==> config.mk <==
export PLATFORM = ihp-sg13g2
export DESIGN_NAME = status_monitor
export DESIGN_NICKNAME = d
export VERILOG_FILES = /design/src/rtl/status_pkg.sv /design/src/rtl/status_fifo.sv /design/src/rtl/status_monitor.sv
export SDC_FILE = /design/constraint.sdc
export NUM_CORES = 1
export LEC_CHECK = 0
export BUFFER_PORTS_ARGS = -buffer_cell sg13g2_buf_2
export CORE_ASPECT_RATIO = 0.7
export CORE_UTILIZATION = 54
export CTS_CLUSTER_SIZE = 5
export DETAILED_ROUTE_END_ITERATION = 8
export HOLD_SLACK_MARGIN = 0.1
export PLACE_DENSITY = 0.79
export SLEW_MARGIN = 30
export SYNTH_ARGS = -nofsm -noshare
export SYNTH_HDL_FRONTEND = slang
export SYNTH_SLANG_ARGS = --single-unit
export TNS_END_PERCENT = 30
==> constraint.sdc <==
create_clock -name i_clk -period 3.8 [get_ports i_clk]
set_input_delay 0.76 -clock i_clk [delete_from_list [all_inputs] [get_ports i_clk]]
set_output_delay 0.76 -clock i_clk [all_outputs]
set_load 0.01 [all_outputs]
==> src/rtl/status_pkg.sv <==
// Shared definitions for the status monitor slice.
// STATUS_W: width of a core status code.
// ST_*: status code values produced by core; ST_ILLEGAL is never legal.
// mon_state_e: monitor FSM states.
package status_pkg;

  localparam int STATUS_W = 3;

  localparam logic [STATUS_W-1:0] ST_R       = 3'd0;
  localparam logic [STATUS_W-1:0] ST_I       = 3'd1;
  localparam logic [STATUS_W-1:0] ST_S       = 3'd2;
  localparam logic [STATUS_W-1:0] ST_B       = 3'd3;
  localparam logic [STATUS_W-1:0] ST_U       = 3'd4;
  localparam logic [STATUS_W-1:0] ST_INVALID = 3'd5;
  localparam logic [STATUS_W-1:0] ST_EOF     = 3'd6;
  localparam logic [STATUS_W-1:0] ST_ILLEGAL = 3'd7;

  typedef enum logic [1:0] {
    RUN,
    DONE,
    TIMEOUT
  } mon_state_e;

  function automatic logic is_terminal(input logic [STATUS_W-1:0] code);
    return (code == ST_INVALID) || (code == ST_EOF);
  endfunction

endpackage

==> src/rtl/status_fifo.sv <==
// Small synchronous FIFO with registered storage and combinational head.
// clk/rst: clock, async active-high reset; clear: synchronous flush.
// push/wdata: write request; dropped when full unless a pop occurs too.
// pop: removes head when non-empty; ignored when empty.
// rdata: head entry; full/empty: occupancy flags.
module status_fifo #(
  parameter int WIDTH = 3,
  parameter int DEPTH = 16
) (
  input  logic             clk,
  input  logic             rst,
  input  logic             clear,
  input  logic             push,
  input  logic [WIDTH-1:0] wdata,
  input  logic             pop,
  output logic [WIDTH-1:0] rdata,
  output logic             full,
  output logic             empty
);

  localparam int AW = $clog2(DEPTH);

  logic [WIDTH-1:0] mem_q [DEPTH];
  logic [WIDTH-1:0] mem_d [DEPTH];
  logic [AW-1:0]    wr_ptr_q, wr_ptr_d;
  logic [AW-1:0]    rd_ptr_q, rd_ptr_d;
  logic [AW:0]      count_q, count_d;
  logic             do_push, do_pop;

  assign empty   = (count_q == '0);
  assign full    = (count_q == (AW+1)'(DEPTH));
  assign rdata   = mem_q[rd_ptr_q];
  assign do_pop  = pop && !empty;
  // A pop frees the slot in the same cycle, so a full FIFO can still take a push.
  assign do_push = push && (!full || do_pop);

  always_comb begin
    mem_d    = mem_q;
    wr_ptr_d = wr_ptr_q;
    rd_ptr_d = rd_ptr_q;
    count_d  = count_q;
    if (clear) begin
      for (int unsigned i = 0; i < DEPTH; i++) mem_d[i] = '0;
      wr_ptr_d = '0;
      rd_ptr_d = '0;
      count_d  = '0;
    end else begin
      if (do_push) begin
        mem_d[wr_ptr_q] = wdata;
        wr_ptr_d        = wr_ptr_q + AW'(1);
      end
      if (do_pop) rd_ptr_d = rd_ptr_q + AW'(1);
      count_d = count_q + (AW+1)'(do_push) - (AW+1)'(do_pop);
    end
  end

  always_ff @(posedge clk or posedge rst) begin
    if (rst) begin
      for (int unsigned i = 0; i < DEPTH; i++) mem_q[i] <= '0;
      wr_ptr_q <= '0;
      rd_ptr_q <= '0;
      count_q  <= '0;
    end else begin
      mem_q    <= mem_d;
      wr_ptr_q <= wr_ptr_d;
      rd_ptr_q <= rd_ptr_d;
      count_q  <= count_d;
    end
  end

endmodule

==> src/rtl/status_monitor.sv <==
// Consumes core's status stream: buffers codes in a FIFO, counts them per
// type and in total, detects terminal codes and flags protocol faults.
// i_clk/i_rst/i_clear: clock, async reset, sync clear (same effect as reset).
// i_status/i_status_valid: incoming status stream.
// o_rd_valid/o_rd_status/i_rd_ready: FIFO read side.
// o_type_cnt/o_total_cnt: saturating counters.
// o_done/o_term_code/o_timeout: completion state.
// o_extra/o_illegal/o_overflow: sticky fault flags.
module status_monitor
  import status_pkg::*;
#(
  parameter int DEPTH     = 16,
  parameter int CNT_W     = 12,
  parameter int MAX_CYCLE = 120000
) (
  input  logic                i_clk,
  input  logic                i_rst,
  input  logic                i_clear,
  input  logic [STATUS_W-1:0] i_status,
  input  logic                i_status_valid,
  output logic                o_rd_valid,
  output logic [STATUS_W-1:0] o_rd_status,
  input  logic                i_rd_ready,
  output logic [7*CNT_W-1:0]  o_type_cnt,
  output logic [CNT_W-1:0]    o_total_cnt,
  output logic                o_done,
  output logic [STATUS_W-1:0] o_term_code,
  output logic                o_timeout,
  output logic                o_extra,
  output logic                o_illegal,
  output logic                o_overflow
);

  localparam int CYC_W = $clog2(MAX_CYCLE) + 1;

  mon_state_e          state_q, state_d;
  logic [CYC_W-1:0]    cyc_q, cyc_d;
  logic [CNT_W-1:0]    cnt_q [7];
  logic [CNT_W-1:0]    cnt_d [7];
  logic [CNT_W-1:0]    total_q, total_d;
  logic [STATUS_W-1:0] term_code_q, term_code_d;
  logic                extra_q, extra_d;
  logic                illegal_q, illegal_d;
  logic                overflow_q, overflow_d;

  logic run, take, term, fifo_full, fifo_empty;

  assign run  = (state_q == RUN);
  // take: status is counted and offered to the FIFO (it may still be dropped).
  assign take = i_status_valid && run && (i_status != ST_ILLEGAL);
  assign term = take && is_terminal(i_status);

  status_fifo #(
    .WIDTH (STATUS_W),
    .DEPTH (DEPTH)
  ) u_fifo (
    .clk   (i_clk),
    .rst   (i_rst),
    .clear (i_clear),
    .push  (take),
    .wdata (i_status),
    .pop   (i_rd_ready),
    .rdata (o_rd_status),
    .full  (fifo_full),
    .empty (fifo_empty)
  );

  always_comb begin
    state_d     = state_q;
    cyc_d       = cyc_q;
    cnt_d       = cnt_q;
    total_d     = total_q;
    term_code_d = term_code_q;
    extra_d     = extra_q;
    illegal_d   = illegal_q;
    overflow_d  = overflow_q;
    if (i_clear) begin
      state_d     = RUN;
      cyc_d       = '0;
      for (int unsigned k = 0; k < 7; k++) cnt_d[k] = '0;
      total_d     = '0;
      term_code_d = '0;
      extra_d     = 1'b0;
      illegal_d   = 1'b0;
      overflow_d  = 1'b0;
    end else begin
      if (i_status_valid && (i_status == ST_ILLEGAL)) illegal_d = 1'b1;
      if (i_status_valid && !run) extra_d = 1'b1;
      // Full FIFO is never empty, so a drop happens exactly when no pop is requested.
      if (take && fifo_full && !i_rd_ready) overflow_d = 1'b1;
      if (take) begin
        if (total_q != '1) total_d = total_q + CNT_W'(1);
        for (int unsigned k = 0; k < 7; k++) begin
          if ((i_status == STATUS_W'(k)) && (cnt_q[k] != '1)) cnt_d[k] = cnt_q[k] + CNT_W'(1);
        end
      end
      if (run) begin
        cyc_d = cyc_q + CYC_W'(1);
        if (term) begin
          state_d     = DONE;
          term_code_d = i_status;
        end else if (cyc_q == CYC_W'(MAX_CYCLE - 1)) begin
          state_d = TIMEOUT;
        end
      end
    end
  end

  always_ff @(posedge i_clk or posedge i_rst) begin
    if (i_rst) begin
      state_q     <= RUN;
      cyc_q       <= '0;
      for (int unsigned k = 0; k < 7; k++) cnt_q[k] <= '0;
      total_q     <= '0;
      term_code_q <= '0;
      extra_q     <= 1'b0;
      illegal_q   <= 1'b0;
      overflow_q  <= 1'b0;
    end else begin
      state_q     <= state_d;
      cyc_q       <= cyc_d;
      cnt_q       <= cnt_d;
      total_q     <= total_d;
      term_code_q <= term_code_d;
      extra_q     <= extra_d;
      illegal_q   <= illegal_d;
      overflow_q  <= overflow_d;
    end
  end

  always_comb begin
    o_type_cnt = '0;
    for (int unsigned k = 0; k < 7; k++) o_type_cnt[k*CNT_W +: CNT_W] = cnt_q[k];
  end

  assign o_rd_valid  = !fifo_empty;
  assign o_total_cnt = total_q;
  assign o_done      = (state_q == DONE);
  assign o_term_code = term_code_q;
  assign o_timeout   = (state_q == TIMEOUT);
  assign o_extra     = extra_q;
  assign o_illegal   = illegal_q;
  assign o_overflow  = overflow_q;

endmodule
==> ihp-sg13g2_excerpts/config.mk <==
# From ihp-sg13g2/config.mk (excerpt)
# The design's config.mk overrides what is set with ?=.
export DONT_USE_CELLS += \
sg13g2_lgcp_1 \
sg13g2_sighold \
sg13g2_slgcp_1 \
sg13g2_dfrbp_2
export MIN_ROUTING_LAYER    ?= Metal2
export MAX_ROUTING_LAYER    ?= Metal5
==> ihp-sg13g2_excerpts/tech.lef <==
# From ihp-sg13g2/lef/sg13g2_tech.lef (excerpt)
LAYER Metal1
  TYPE ROUTING ;
  DIRECTION HORIZONTAL ;
  PITCH 0.42 ;
  WIDTH 0.16 ;
END Metal1
LAYER Metal2
  TYPE ROUTING ;
  DIRECTION VERTICAL ;
  PITCH 0.48 ;
  WIDTH 0.20 ;
END Metal2
LAYER Metal3
  TYPE ROUTING ;
  DIRECTION HORIZONTAL ;
  PITCH 0.42 ;
  WIDTH 0.20 ;
END Metal3
LAYER Metal4
  TYPE ROUTING ;
  DIRECTION VERTICAL ;
  PITCH 0.48 ;
  WIDTH 0.20 ;
END Metal4
LAYER Metal5
  TYPE ROUTING ;
  DIRECTION HORIZONTAL ;
  PITCH 0.42 ;
  WIDTH 0.20 ;
END Metal5
# From ihp-sg13g2/lef/sg13g2_stdcell.lef (excerpt)
SITE CoreSite
  CLASS CORE ;
  SIZE 0.48 BY 3.78 ;
END CoreSite
==> ihp-sg13g2_excerpts/setRC.tcl <==
# From ihp-sg13g2/setRC.tcl (excerpt)
# Resistance in kohm and capacitance in pF, per um of wire. Final timing uses extracted values instead.
set_layer_rc -layer Metal2 -resistance 2.53519E-03 -capacitance 1.69121E-04
set_layer_rc -layer Metal3 -resistance 1.54329E-03 -capacitance 1.82832E-04
set_layer_rc -layer Metal4 -resistance 6.31424E-04 -capacitance 1.66454E-04
set_layer_rc -layer Metal5 -resistance 6.84051E-04 -capacitance 8.57431E-05
set_wire_rc -signal -resistance 2.07259E-03 -capacitance 1.73072E-04
set_wire_rc -clock -resistance 2.48603E-03 -capacitance 1.44812E-04
==> ihp-sg13g2_excerpts/cells.lib <==
/* Parts of the Liberty data used for synthesis and timing (excerpt, values as in the source).
   Cells: for some kinds of gate, the type with the most instances after synthesis of the first run.
   Some cells of the worst setup path after synthesis of the first run are included. Some of that
   path's arcs have their delay table, with only the index points near the path's slews and loads.
   Of an arc's conditions, only those that set its delay on the path are kept. The other tables are
   samples, cut to their first index points. Everything else is left out. */
/* ihp-sg13g2/lib/sg13g2_stdcell_typ_1p20V_25C.lib */
library (sg13g2_stdcell_typ_1p20V_25C) {
  delay_model : table_lookup;
  capacitive_load_unit (1,pf);
  leakage_power_unit : "1pW";
  time_unit : "1ns";
  voltage_unit : "1V";
  input_threshold_pct_fall : 50;
  input_threshold_pct_rise : 50;
  nom_temperature : 25;
  nom_voltage : 1.2;
  output_threshold_pct_fall : 50;
  output_threshold_pct_rise : 50;
  slew_lower_threshold_pct_fall : 20;
  slew_lower_threshold_pct_rise : 20;
  slew_upper_threshold_pct_fall : 80;
  slew_upper_threshold_pct_rise : 80;
  operating_conditions (sg13g2_stdcell_typ_1p20V_25C) {
    process : 1;
    temperature : 25;
    voltage : 1.2;
  }
  lu_table_template (TIMING_DELAY_7x7ds1) {
    variable_1 : input_net_transition;
    variable_2 : total_output_net_capacitance;
  }
  power_lut_template (passive_POWER_7x1ds1) {
    variable_1 : input_transition_time;
  }
  cell (sg13g2_buf_2) {
    area : 9.072;
    pin (X) {
      direction : "output";
      function : "A";
      max_capacitance : 0.6;
      timing () {
        related_pin : "A";
        timing_sense : positive_unate;
        timing_type : combinational;
        cell_fall (TIMING_DELAY_7x7ds1) {
          index_1 ("0.0186, 0.0966");
          index_2 ("0.001, 0.0468");
          values ( \
            "0.0610477, 0.122568", \
            "0.0973287, 0.160149" \
          );
        }
      }
    }
    pin (A) {
      direction : "input";
      capacitance : 0.00261926;
    }
  }
  cell (sg13g2_dfrbpq_1) {
    area : 48.9888;
    cell_leakage_power : 510.516;
    pin (Q) {
      direction : "output";
      function : "IQ";
      max_capacitance : 0.3;
    }
    pin (CLK) {
      direction : "input";
      capacitance : 0.00276968;
      internal_power () {
        rise_power (passive_POWER_7x1ds1) {
          index_1 ("0.0186, 0.0966, 0.174");
          values ( \
            "0.0110468, 0.0106605, 0.0106869" \
          );
        }
      }
    }
    pin (D) {
      direction : "input";
      capacitance : 0.00141962;
    }
    pin (RESET_B) {
      direction : "input";
      capacitance : 0.00508666;
    }
    ff (IQ,IQN) {
      clear : "RESET_B'";
      clocked_on : "CLK";
      next_state : "D";
    }
  }
  cell (sg13g2_mux2_1) {
    area : 18.144;
    cell_leakage_power : 246.339;
    pin (X) {
      direction : "output";
      function : "(!S*A0)+(S*A1)";
      max_capacitance : 0.3;
      timing () {
        related_pin : "S";
        timing_sense : negative_unate;
        timing_type : combinational;
        when : "(A0 * !A1)";
        cell_fall (TIMING_DELAY_7x7ds1) {
          index_1 ("0.0186, 0.0966, 0.174, 0.3294");
          index_2 ("0.001, 0.0234, 0.039");
          values ( \
            "0.138607, 0.204684, 0.240811", \
            "0.171992, 0.237997, 0.274246", \
            "0.193266, 0.259153, 0.295551", \
            "0.223782, 0.289763, 0.326061" \
          );
        }
      }
    }
    pin (A0) {
      direction : "input";
      capacitance : 0.00278055;
    }
    pin (A1) {
      direction : "input";
      capacitance : 0.00288461;
    }
    pin (S) {
      direction : "input";
      capacitance : 0.00505031;
    }
  }
  cell (sg13g2_nor2_1) {
    area : 7.2576;
    cell_leakage_power : 82.9235;
    pin (Y) {
      direction : "output";
      function : "!(A+B)";
      max_capacitance : 0.3;
    }
    pin (A) {
      direction : "input";
      capacitance : 0.00304068;
    }
    pin (B) {
      direction : "input";
      capacitance : 0.00291906;
    }
  }
  cell (sg13g2_nor4_2) {
    area : 21.7728;
    pin (Y) {
      direction : "output";
      function : "!(A+B+C+D)";
      max_capacitance : 0.6;
      timing () {
        related_pin : "C";
        timing_sense : negative_unate;
        timing_type : combinational;
        cell_rise (TIMING_DELAY_7x7ds1) {
          index_1 ("0.0186, 0.0966");
          index_2 ("0.001, 0.0468, 0.078");
          values ( \
            "0.0914896, 0.366506, 0.550948", \
            "0.115165, 0.392629, 0.577629" \
          );
        }
      }
    }
    pin (A) {
      direction : "input";
      capacitance : 0.00575888;
    }
    pin (B) {
      direction : "input";
      capacitance : 0.00571716;
    }
    pin (C) {
      direction : "input";
      capacitance : 0.00567206;
    }
    pin (D) {
      direction : "input";
      capacitance : 0.00553397;
    }
  }
  cell (sg13g2_or2_1) {
    area : 9.072;
    pin (X) {
      direction : "output";
      function : "(A+B)";
      max_capacitance : 0.3;
      timing () {
        related_pin : "B";
        timing_sense : positive_unate;
        timing_type : combinational;
        cell_fall (TIMING_DELAY_7x7ds1) {
          index_1 ("0.0186, 0.0966");
          index_2 ("0.001, 0.0234");
          values ( \
            "0.0860163, 0.150795", \
            "0.117977, 0.183621" \
          );
        }
      }
    }
    pin (A) {
      direction : "input";
      capacitance : 0.00246875;
    }
    pin (B) {
      direction : "input";
      capacitance : 0.00229712;
    }
  }
  cell (sg13g2_or4_1) {
    area : 14.5152;
    pin (X) {
      direction : "output";
      function : "(A+B+C+D)";
      max_capacitance : 0.3;
      timing () {
        related_pin : "C";
        timing_sense : positive_unate;
        timing_type : combinational;
        cell_fall (TIMING_DELAY_7x7ds1) {
          index_1 ("0.0186, 0.0966, 0.174");
          index_2 ("0.001, 0.0234");
          values ( \
            "0.166238, 0.252877", \
            "0.191865, 0.279143", \
            "0.213231, 0.301363" \
          );
        }
      }
    }
    pin (A) {
      direction : "input";
      capacitance : 0.00258785;
    }
    pin (B) {
      direction : "input";
      capacitance : 0.00249715;
    }
    pin (C) {
      direction : "input";
      capacitance : 0.00246439;
    }
    pin (D) {
      direction : "input";
      capacitance : 0.00238229;
    }
  }
}
Cells and area after synthesis of the first run, for the excerpt's cell types
Cells by type
  dfrbpq_1: count 183, total area 8965.0 µm²
  nor2_1: count 109, total area 791.1 µm²
  mux2_1: count 98, total area 1778.1 µm²
  buf_2: count 24, total area 217.7 µm²
  nor4_2: count 14, total area 304.8 µm²
  or4_1: count 12, total area 174.2 µm²
  or2_1: count 8, total area 72.6 µm²
  types not in the excerpt (28): count 676, total area 6903.7 µm²
  all cells: count 1124, total area 19207.2 µm²

Worst setup path after synthesis of the first run, arc by arc
No wires, ideal clock.
Launch
  path kind: input to register
  input arrival: 0.7600 ns
Arc by arc
  buf_8: timing arc A -> X, edge in and out fall -> fall, slew at the input 0.0000 ns, fanout 8, output load 0.0264 pF, cell delay 0.0631 ns, arrival at the output 0.8231 ns
  or2_1: timing arc B -> X, edge in and out fall -> fall, slew at the input 0.0248 ns, fanout 1, output load 0.0026 pF, cell delay 0.0931 ns, arrival at the output 0.9162 ns
  buf_2: timing arc A -> X, edge in and out fall -> fall, slew at the input 0.0268 ns, fanout 7, output load 0.0280 pF, cell delay 0.1013 ns, arrival at the output 1.0174 ns
  or4_1: timing arc C -> X, edge in and out fall -> fall, slew at the input 0.0550 ns, fanout 1, output load 0.0026 pF, cell delay 0.1843 ns, arrival at the output 1.2018 ns
  buf_2: timing arc A -> X, edge in and out fall -> fall, slew at the input 0.0429 ns, fanout 6, output load 0.0230 pF, cell delay 0.1021 ns, arrival at the output 1.3038 ns
  nor4_2: timing arc C -> Y, edge in and out fall -> rise, slew at the input 0.0481 ns, fanout 1, output load 0.0051 pF, cell delay 0.1251 ns, arrival at the output 1.4290 ns
  mux2_1: timing arc S -> X, edge in and out rise -> fall, slew at the input 0.1076 ns, fanout 1, output load 0.0014 pF, cell delay 0.1763 ns, arrival at the output 1.6052 ns
At the end point
  data arrival time: 1.6052 ns
  required time: 3.6782 ns
  path slack: 2.0730 ns

==> results of run 1 <==
==> logic make-up after synthesis <==
logic type | after synthesis
simple gates | 546
flops | 183
buf+inv | 164
mux | 110
compound gates | 109
xor+xnor | 12
==> worst max path at each step <==
stage,end,depth (start not counted),startpoint,slack [ps]
2_1_floorplan,cyc_q[0]$_DFFE_PP0P_,1,i_rst,1250
3_3_place_gp,u_fifo.mem_q[46]$_DFFE_PP0P_,7,i_status[0],1580
4_1_cts,o_rd_status[1],6,u_fifo.rd_ptr_q[0]$_DFFE_PP0P_,1240
6_report,o_rd_status[1],6,u_fifo.rd_ptr_q[0]$_DFFE_PP0P_,1280
3_5_place_dp,u_fifo.mem_q[46]$_DFFE_PP0P_,7,i_status[0],1540
5_1_grt,o_rd_status[1],6,u_fifo.rd_ptr_q[0]$_DFFE_PP0P_,1170
==> worst register-to-register path: cells and delay by family (launching register included) <==
kind | cells | stage delay (ps)
buf+inv | 2 | 330
flops | 1 | 200
mux | 1 | 210
simple gates | 3 | 780
==> layer usage <==
| metal | global-route usage [%] | up-vias |
|---|---|---|
| Metal2 | 22.78 | 4031 |
| Metal1 | - | 4420 |
| Metal5 | 0 | - |
| Metal3 | 16.34 | 178 |
| Metal4 | 0.02663 | 0 |
==> power groups by stage <==
stage          registers (mW)  logic [mW]  clock network (mW)
2_1_floorplan            2.68       0.216                   0
3_3_place_gp             2.69       0.249                   0
3_5_place_dp             2.69       0.253                   0
4_1_cts                  2.66       0.255                1.88
5_1_grt                  2.67       0.278                1.97
6_report                 2.66       0.255                1.88
==> placed cells by master, fill, tap and decap left out, types with 3 or more instances in the layout <==
master and instances:
nor4_2 14, mux4_1 12, buf_2 115, dfrbpq_1 183, a221oi_1 13, nand2b_1 11
nor4_1 17, and4_1 27, or4_1 12, and3_1 11, or2_1 8, buf_8 33
buf_1 99, inv_1 70, xor2_1 6, nand4_1 46, nor2_1 109, buf_16 16
nor3_1 67, mux2_1 98, a21oi_1 61, nand3_1 36, nand3b_1 3, o21ai_1 33
nand2_1 46, and2_1 19, nor2b_1 92, or3_1 12, xnor2_1 6, nor3_2 6
nor2_2 6, nor2b_2 3
==> through the flow <==
step | utilization, % | area (sq um) | cells
CTS | 61.43 | 21430 | 1294
floorplan | - | 19210 | 1124
detailed placement | 56.98 | 19880 | 1236
finish | 61.43 | 21430 | 1294
global route | 61.43 | 21430 | 1294
global placement | 56.98 | 19880 | 1236
==> layout make-up <==
type | instances | area (sq um)
fill | 1740 | 13460
sequential | 183 | 8965
multi-input combinational | 777 | 8813
timing repair buffer | 214 | 1762
clock buffer | 49 | 1504
inverter | 62 | 339.3
clock inverter | 9 | 48.99
==> state kept, by name, summed over array words and instances (netlist names) <==
| name | flops |
|---|---|
| o_overflow | 1 |
| o_extra | 1 |
| o_illegal | 1 |
| u_fifo.mem_q | 48 |
| u_fifo.wr_ptr_q | 4 |
| state_q | 2 |
| o_type_cnt | 84 |
| u_fifo.count_q | 5 |
| cyc_q | 18 |
| o_term_code | 3 |
| o_total_cnt | 12 |
| u_fifo.rd_ptr_q | 4 |
==> results_dict.tcl, run 1 <==
set metrics [dict create \
    die_width_um 260.4 \
    grt_pass1_wl_um 58120 \
    ioPinCount 116 \
    path_clk_slew_ps 30 \
    total_power_mw 4.795 \
    ys_ff_latch 183 \
    relSlewSlack_pct 81.12 \
    metal4_length_um 757 \
    worst_slack_ps 1281 \
    yosysMostFrequentCell "dfrbpq_1" \
    ctsHoldBuffers 0 \
    arrival_ps 1760 \
    seq_power_share_pct 55.6 \
    path_class "reg2out" \
    holdPathStages 2 \
    dp_hpwl_um 27330 \
    wl_per_cell_um 27.89 \
    drv_fanout 1 \
    drtIter0Drc 509 \
    htreeDepth 5 \
    crit_family "multiplexers" \
    clockPowerShare_pct 39.1 \
    core_area_sq_um 34890 \
    synth_top_area_share_pct 46.68 \
    ant_nets 0 \
    cts_root_buf "buf_8" \
    gp_congestion 0.5252 \
    synth_compound_area_share_pct 5.535 \
    fp-row-count 41 \
    min_from "o_illegal$_DFFE_PP0P_" \
    rsz0062_at_grt "no" \
    cp_num_buf_inv 2 \
    powerDensity_nw_per_um2 223.7 \
    tightest_slew_ps 473.4 \
    leakage_nw 968.6 \
    postCtsSetupBuffers 0 \
    p_int_mw 4.016 \
    ys.flop_type "dfrbpq_1" \
    wl_metal2_um 17920 \
    skew_ps 5.285 \
    avgSynthCellArea_sq_um 17.09 \
    grt_usage_pct 9.606 \
    via_count 8629 \
    nWellTaps 0 \
    top_layer "Metal4" \
    r2r_cells 6 \
    swShare_pct 16.23 \
    wl_um 36090 \
    nets 1295 \
    synthXorXnorAreaFrac_pct 0.9069 \
    syn_nets 1132 \
    antenna_cells 0 \
    max_freq_mhz 397.1 \
    cts_num_sinks 183 \
    drive_gt1_share_pct 15.07 \
    drc 0 \
    end_kind "output port" \
    worstSkewPairLatency_ps 380 \
    hold_viol 0 \
    numCtsBuffers 49 \
    start_util_pct 55.05 \
    slowest_delay_ps 370 \
    pre_cts_ws_ps 1544 \
    area_growth_pct 11.58 \
    crit_chain "buf_1 > mux4_1 > mux2_1 > nand2_1 > o21ai_1 > buf_2" \
    holdWs_ps 293.7 \
    yosysWarningCount 1 \
    synth_area_sq_um 19210 \
    timing.rr.end "u_fifo.mem_q[46]$_DFFE_PP0P_" \
    dieArea_sq_um 50210 \
    slowest_stage "dfrbpq_1" \
    gr-total-overflow 0 \
    cts_resized 0 \
    cts_tree "built" \
    cp_max_fo 8 \
    yosys-top-cells-count "183 x dfrbpq_1, 109 x nor2_1, 98 x mux2_1" \
    drv_slew 0 \
    p_sw_mw 0.7784 \
    violations "fanout limit" \
    syn_inst 1124 \
    cts_buffer_depth 3 \
    yosysTopAreaCell "dfrbpq_1" \
    setup_violations 0 \
    hold-path-endpoint "o_illegal$_DFFE_PP0P_" \
    crit_path_start_kind "flop" \
    p_comb_share_pct 5.3 \
    synthSimpleGateAreaFrac_pct 27.80 \
    status "complete, but fails checks" \
    maxCapViolations 0 \
    grt_pass1_vias 8787 \
    synth_cell_types 35 \
    drtPass1Iterations 4 \
    synth_comb_area_leader "simple AND/OR/NAND/NOR gates" \
    r2r-start "state_q[1]$_DFFE_PP0P_" \
    finalCritPeriodShare_pct 66.28 \
    final.setup.tns_ps 0 \
    required_ps 3040 \
    grt_max_degree 17 \
    r2r_slack_ps 2150 \
    ys_seq_area_share_pct 46.68 \
    synth.area.top_cells "dfrbpq_1 47%, mux2_1 9.3%, nor2b_1 4.3%, nor2_1 4.1%, nor3_1 3.2%" \
    route.metal3.wl_um 17410 \
    synth.area.mux_share_pct 11.64 \
    die_h_um 192.8 \
    antenna_found_initial 0 \
    viasPerCell 6.668 \
    peakVddDrop_uv 4091 \
    min_path_type "reg2reg" \
    finalCriticalPeriod_ps 2519 \
    portBuffers 115 \
]
(Power assumes the default switching activity.)
==> inputs of run 2 (changes only) <==
Settings changed: CORE_UTILIZATION 54 to 55, PLACE_DENSITY 0.79 to 0.77.
Clock period 3.8 ns to 2.4 ns, I/O delays scaled along.
==> run 2 against run 1 <==
Net effect: the run still ends with fanout limit unresolved; final cell count increased by 0.39%; utilization increased by 2.3 points; routed wire length increased by 0.88%; hold slack improved by 9.6 ps; clock power increased by 57%; largest cell class unchanged.
==> results_dict.tcl, run 2 (synthesis gave the netlist of run 1 again) <==
set metrics [dict create \
    portBuffers 115 \
    area_growth_pct 11.80 \
    setup_violations 0 \
    r2r-start "state_q[0]$_DFFE_PP0P_" \
    viasPerCell 6.624 \
    nWellTaps 0 \
    arrival_ps 1610 \
    path_clk_slew_ps 30 \
    skew_ps 6.678 \
    drive_gt1_share_pct 15.24 \
    worstSkewPairLatency_ps 370 \
    grt_usage_pct 9.669 \
    drc 0 \
    maxCapViolations 0 \
    die_width_um 258.4 \
    layout_commonest_cell "dfrbpq_1" \
    fp-row-count 40 \
    drv_slew 0 \
    cp_max_fo 7 \
    seq_area_sq_um 8965 \
    multi_input_area_sq_um 8813 \
    gr-total-overflow 0 \
    wl_um 36400 \
    cts_buffer_depth 3 \
    dp_hpwl_um 27640 \
    via_count 8605 \
    tightest_slew_ps 472.8 \
    final_util_pct 63.77 \
    hold_viol 0 \
    grt_pass1_vias 8875 \
    postCtsSetupBuffers 0 \
    wl_per_cell_um 28.02 \
    largest_register_ffs 84 \
    ioPinCount 116 \
    min_from "o_type_cnt[51]$_DFFE_PP0P_" \
    ctsHoldBuffers 0 \
    finalCriticalPeriod_ps 2089 \
    max_freq_mhz 478.6 \
    powerDensity_nw_per_um2 353.2 \
    cts_tree "built" \
    grt_max_degree 17 \
    min_path_type "reg2reg" \
    cts_num_sinks 183 \
    rsz0062_at_grt "no" \
    path_class "reg2out" \
    ant_nets 0 \
    numCtsBuffers 49 \
    crit_start "u_fifo.rd_ptr_q[0]$_DFFE_PP0P_" \
    drtPass1Iterations 5 \
    nets 1300 \
    leakage_nw 887.4 \
    die_h_um 191.4 \
    mostFrequentLayoutCells "183 x dfrbpq_1, 118 x buf_2, 109 x nor2_1, 101 x buf_1, 98 x mux2_1" \
    dieArea_sq_um 49440 \
    finalCritPeriodShare_pct 87.06 \
    relSlewSlack_pct 81.14 \
    gp_congestion 0.5133 \
    violations "fanout limit" \
    antenna_cells 0 \
    required_ps 1920 \
    core_area_sq_um 33680 \
    drtIter0Drc 444 \
    antenna_found_initial 0 \
    start_util_pct 57.04 \
    fillCellCount 1659 \
    htreeDepth 5 \
    drv_fanout 1 \
    peakVddDrop_uv 5271 \
    cts_root_buf "buf_8" \
    grt_pass1_wl_um 58200 \
    end_kind "output port" \
    final.setup.tns_ps 0 \
    crit_path_start_kind "flop" \
    status "complete, but fails checks" \
    cts_resized 0 \
]
-- run 2: cell count changes in the layout (fill, tap and decap cells not counted), sizes merged --
cell  before  now
buf      263  268
-- run 2: worst max-delay path, cell delays in order, from the launching register on --
cell      delay [ps]
dfrbpq_1         310
buf_1            280
mux4_1           350
a21oi_1          110
o21ai_1           80
buf_2            100
-- run 2: final timing paths --
kind / to / slack, ps / depth (start not counted)
max reg2reg: u_fifo.mem_q[2]$_DFFE_PP0P_ / 660 / 6
max in group asynchronous: o_type_cnt[40]$_DFFE_PP0P_ / 1310 / 5
min: o_type_cnt[51]$_DFFE_PP0P_ / 300 / 2
max: o_rd_status[1] / 310 / 5
min in group asynchronous: u_fifo.wr_ptr_q[1]$_DFFE_PP0P_ / 540 / 3
min reg2reg: o_type_cnt[51]$_DFFE_PP0P_ / 300 / 2
-- run 2: through the flow --
step	hold slack [ps]	instances	total power, mW	cell area, sq um	worst slack, ps
2_1_floorplan	286.9	1124	4.586	19210	132.5
3_3_place_gp	287.5	1241	4.649	19920	581.4
3_5_place_dp	291.8	1241	4.661	19920	533.6
4_1_cts	300.1	1299	7.600	21470	262.7
5_1_grt	316.4	1299	7.778	21470	191.4
6_report	303.3	1299	7.584	21470	310.5
-- run 2: layout make-up --
class,instances,area share (%)
Clock inverter,9,0.2281
Inverter,62,1.580
Sequential cell,183,41.75
Multi-Input combinational cell,777,41.04
Timing Repair Buffer,219,8.399
Clock buffer,49,7.005
-- run 2: power by group --
group / internal (mW) / switching [mW]
Combinational: 0.190 / 0.220
Clock: 1.99 / 0.968
Sequential: 4.18 / 0.0352
Total: 6.36 / 1.22
-- run 2: per-layer routing --
metal	vias to the layer above	global-route usage (%)	wire length [um]
Metal4	2	0	622
Metal2	4016	22.29	18110
Metal5	-	0	3
Metal3	156	16.85	17670
Metal1	4431	-	-
==> inputs of run 3 (changes only) <==
Settings changed: BUFFER_PORTS_ARGS -buffer_cell sg13g2_buf_2 to -buffer_cell sg13g2_buf_4.
==> run 3 against run 2 <==
Net effect: the flow still finishes with violations (fanout limit); clock-buffer cell count unchanged; first-iteration DRC count down 20%; total power up 0.14%; final area up 2.9%; critical path depth up 1; register-to-register slack better by 150 ps; routed wire length down 1.9%; clock skew up 3.5 ps; non-clock buffer count down 2; clock power about the same; largest cell class unchanged; fmax down 1.5%.
==> results_dict.tcl, run 3 (synthesis gave the netlist of run 1 again) <==
set metrics [dict create \
    final.setup.tns_ps 0 \
    hold_viol 0 \
    cts_tree "built" \
    antenna_cells 0 \
    ant_nets 0 \
    area_growth_pct 15.02 \
    nWellTaps 0 \
    gr-total-overflow 0 \
    rsz0062_at_grt "no" \
    swShare_pct 16.10 \
    drc 0 \
    worstSkewPairLatency_ps 380 \
    drv_fanout 1 \
    end_kind "output port" \
    die_h_um 191.4 \
    route.metal3.wl_um 17190 \
    seq_area_sq_um 8965 \
    fillCellCount 1598 \
    p_comb_share_pct 5.5 \
    die_width_um 258.4 \
    peakVddDrop_uv 8669 \
    drtIter0Drc 353 \
    crit_path_start_kind "flop" \
    holdWs_ps 301.7 \
    p_int_mw 6.372 \
    ctsHoldBuffers 0 \
    wl_per_cell_um 27.54 \
    mostFrequentLayoutCells "183 x dfrbpq_1, 115 x buf_4, 109 x nor2_1, 98 x mux2_1, 95 x buf_1" \
    grt_pass1_vias 8760 \
    required_ps 1920 \
    skew_ps 10.16 \
    finalCriticalPeriod_ps 2122 \
    seq_power_share_pct 55.5 \
    min_path_type "reg2reg" \
    drive_gt1_share_pct 15.57 \
    path_clk_slew_ps 30 \
    dp_hpwl_um 27450 \
    via_count 8462 \
    core_area_sq_um 33680 \
    htreeDepth 5 \
    largest_register_ffs 84 \
    status "complete, but fails checks" \
    postCtsSetupBuffers 0 \
    max_freq_mhz 471.3 \
    wl_um 35720 \
    dieArea_sq_um 49440 \
    numCtsBuffers 49 \
    multi_input_area_sq_um 8813 \
    r2r_cells 5 \
    clockPowerShare_pct 38.9 \
    portBuffers 115 \
    tightest_slew_ps 489.5 \
    relSlewSlack_pct 80.48 \
    path_class "reg2out" \
    leakage_nw 870.0 \
    viasPerCell 6.524 \
    grt_pass1_wl_um 56980 \
    metal4_length_um 693 \
    cts_num_sinks 183 \
    cts_root_buf "buf_8" \
    fp-row-count 40 \
    maxCapViolations 0 \
    grt_max_degree 17 \
    layout_commonest_cell "dfrbpq_1" \
    gp_congestion 0.5041 \
    p_sw_mw 1.222 \
    cts_resized 0 \
    top_layer "Metal4" \
    start_util_pct 57.04 \
    drtPass1Iterations 7 \
    wl_metal2_um 17840 \
    grt_usage_pct 9.553 \
    arrival_ps 1640 \
    violations "fanout limit" \
    powerDensity_nw_per_um2 343.8 \
    setup_violations 0 \
    finalCritPeriodShare_pct 88.41 \
    cp_max_fo 7 \
    holdPathStages 2 \
    drv_slew 0 \
    antenna_found_initial 0 \
    cts_buffer_depth 3 \
    ioPinCount 116 \
    nets 1298 \
]
==> run 3: cell count changes in the layout (fill, tap and decap cells not counted), sizes merged <==
| cell | delta |
|---|---|
| buf | -2 |
==> run 3: path summary, 6_finish.rpt <==
kind | start | end | slack (ps)
max | u_fifo.rd_ptr_q[0]$_DFFE_PP0P_ | o_rd_status[0] | 280
min | o_extra$_DFFE_PP0P_ | o_extra$_DFFE_PP0P_ | 300
max reg2reg | state_q[0]$_DFFE_PP0P_ | o_type_cnt[10]$_DFFE_PP0P_ | 810
min reg2reg | o_extra$_DFFE_PP0P_ | o_extra$_DFFE_PP0P_ | 300
max in group asynchronous | i_rst | u_fifo.mem_q[34]$_DFFE_PP0P_ | 1250
min in group asynchronous | i_rst | u_fifo.mem_q[24]$_DFFE_PP0P_ | 400
==> run 3: metrics by stage <==
stage               power [mW]  area [sq um]  utilization [%]  setup slack (ps)  std cells
floorplan                4.586         19210                -             132.5       1124
global placement         4.663         20540            60.99             525.0       1239
detailed placement       4.670         20540            60.99             472.0       1239
CTS                      7.614         22090            65.60             244.7       1297
global route             7.787         22090            65.60             180.5       1297
finish                   7.595         22090            65.60             278.2       1297
==> run 3: worst max-delay path, stage by stage (launching register included) <==
cell and delay [ps]:
dfrbpq_1 360, buf_1 260, mux4_1 280, nor2b_1 80
a21oi_1 120, o21ai_1 80, buf_4 90
==> run 3: final cells by class <==
cell class / instances / area share, %
inverter: 62 / 1.536
timing repair buffer: 217 / 10.96
multi-input combinational: 777 / 39.89
clock inverter: 9 / 0.2217
sequential: 183 / 40.58
clock buffer: 49 / 6.808
==> run 3: per-layer routing <==
metal	GRT usage [%]	up-vias
Metal5	0	-
Metal4	0	0
Metal3	16.70	145
Metal2	21.96	3896
Metal1	-	4421
==> run 3: power groups by stage <==
stage          logic, mW  registers [mW]  clock network (mW)
6_report           0.418            4.22                2.96
5_1_grt            0.452            4.22                3.11
4_1_cts            0.419            4.22                2.98
3_5_place_dp       0.416            4.25                   0
3_3_place_gp       0.409            4.25                   0
2_1_floorplan      0.342            4.24                   0
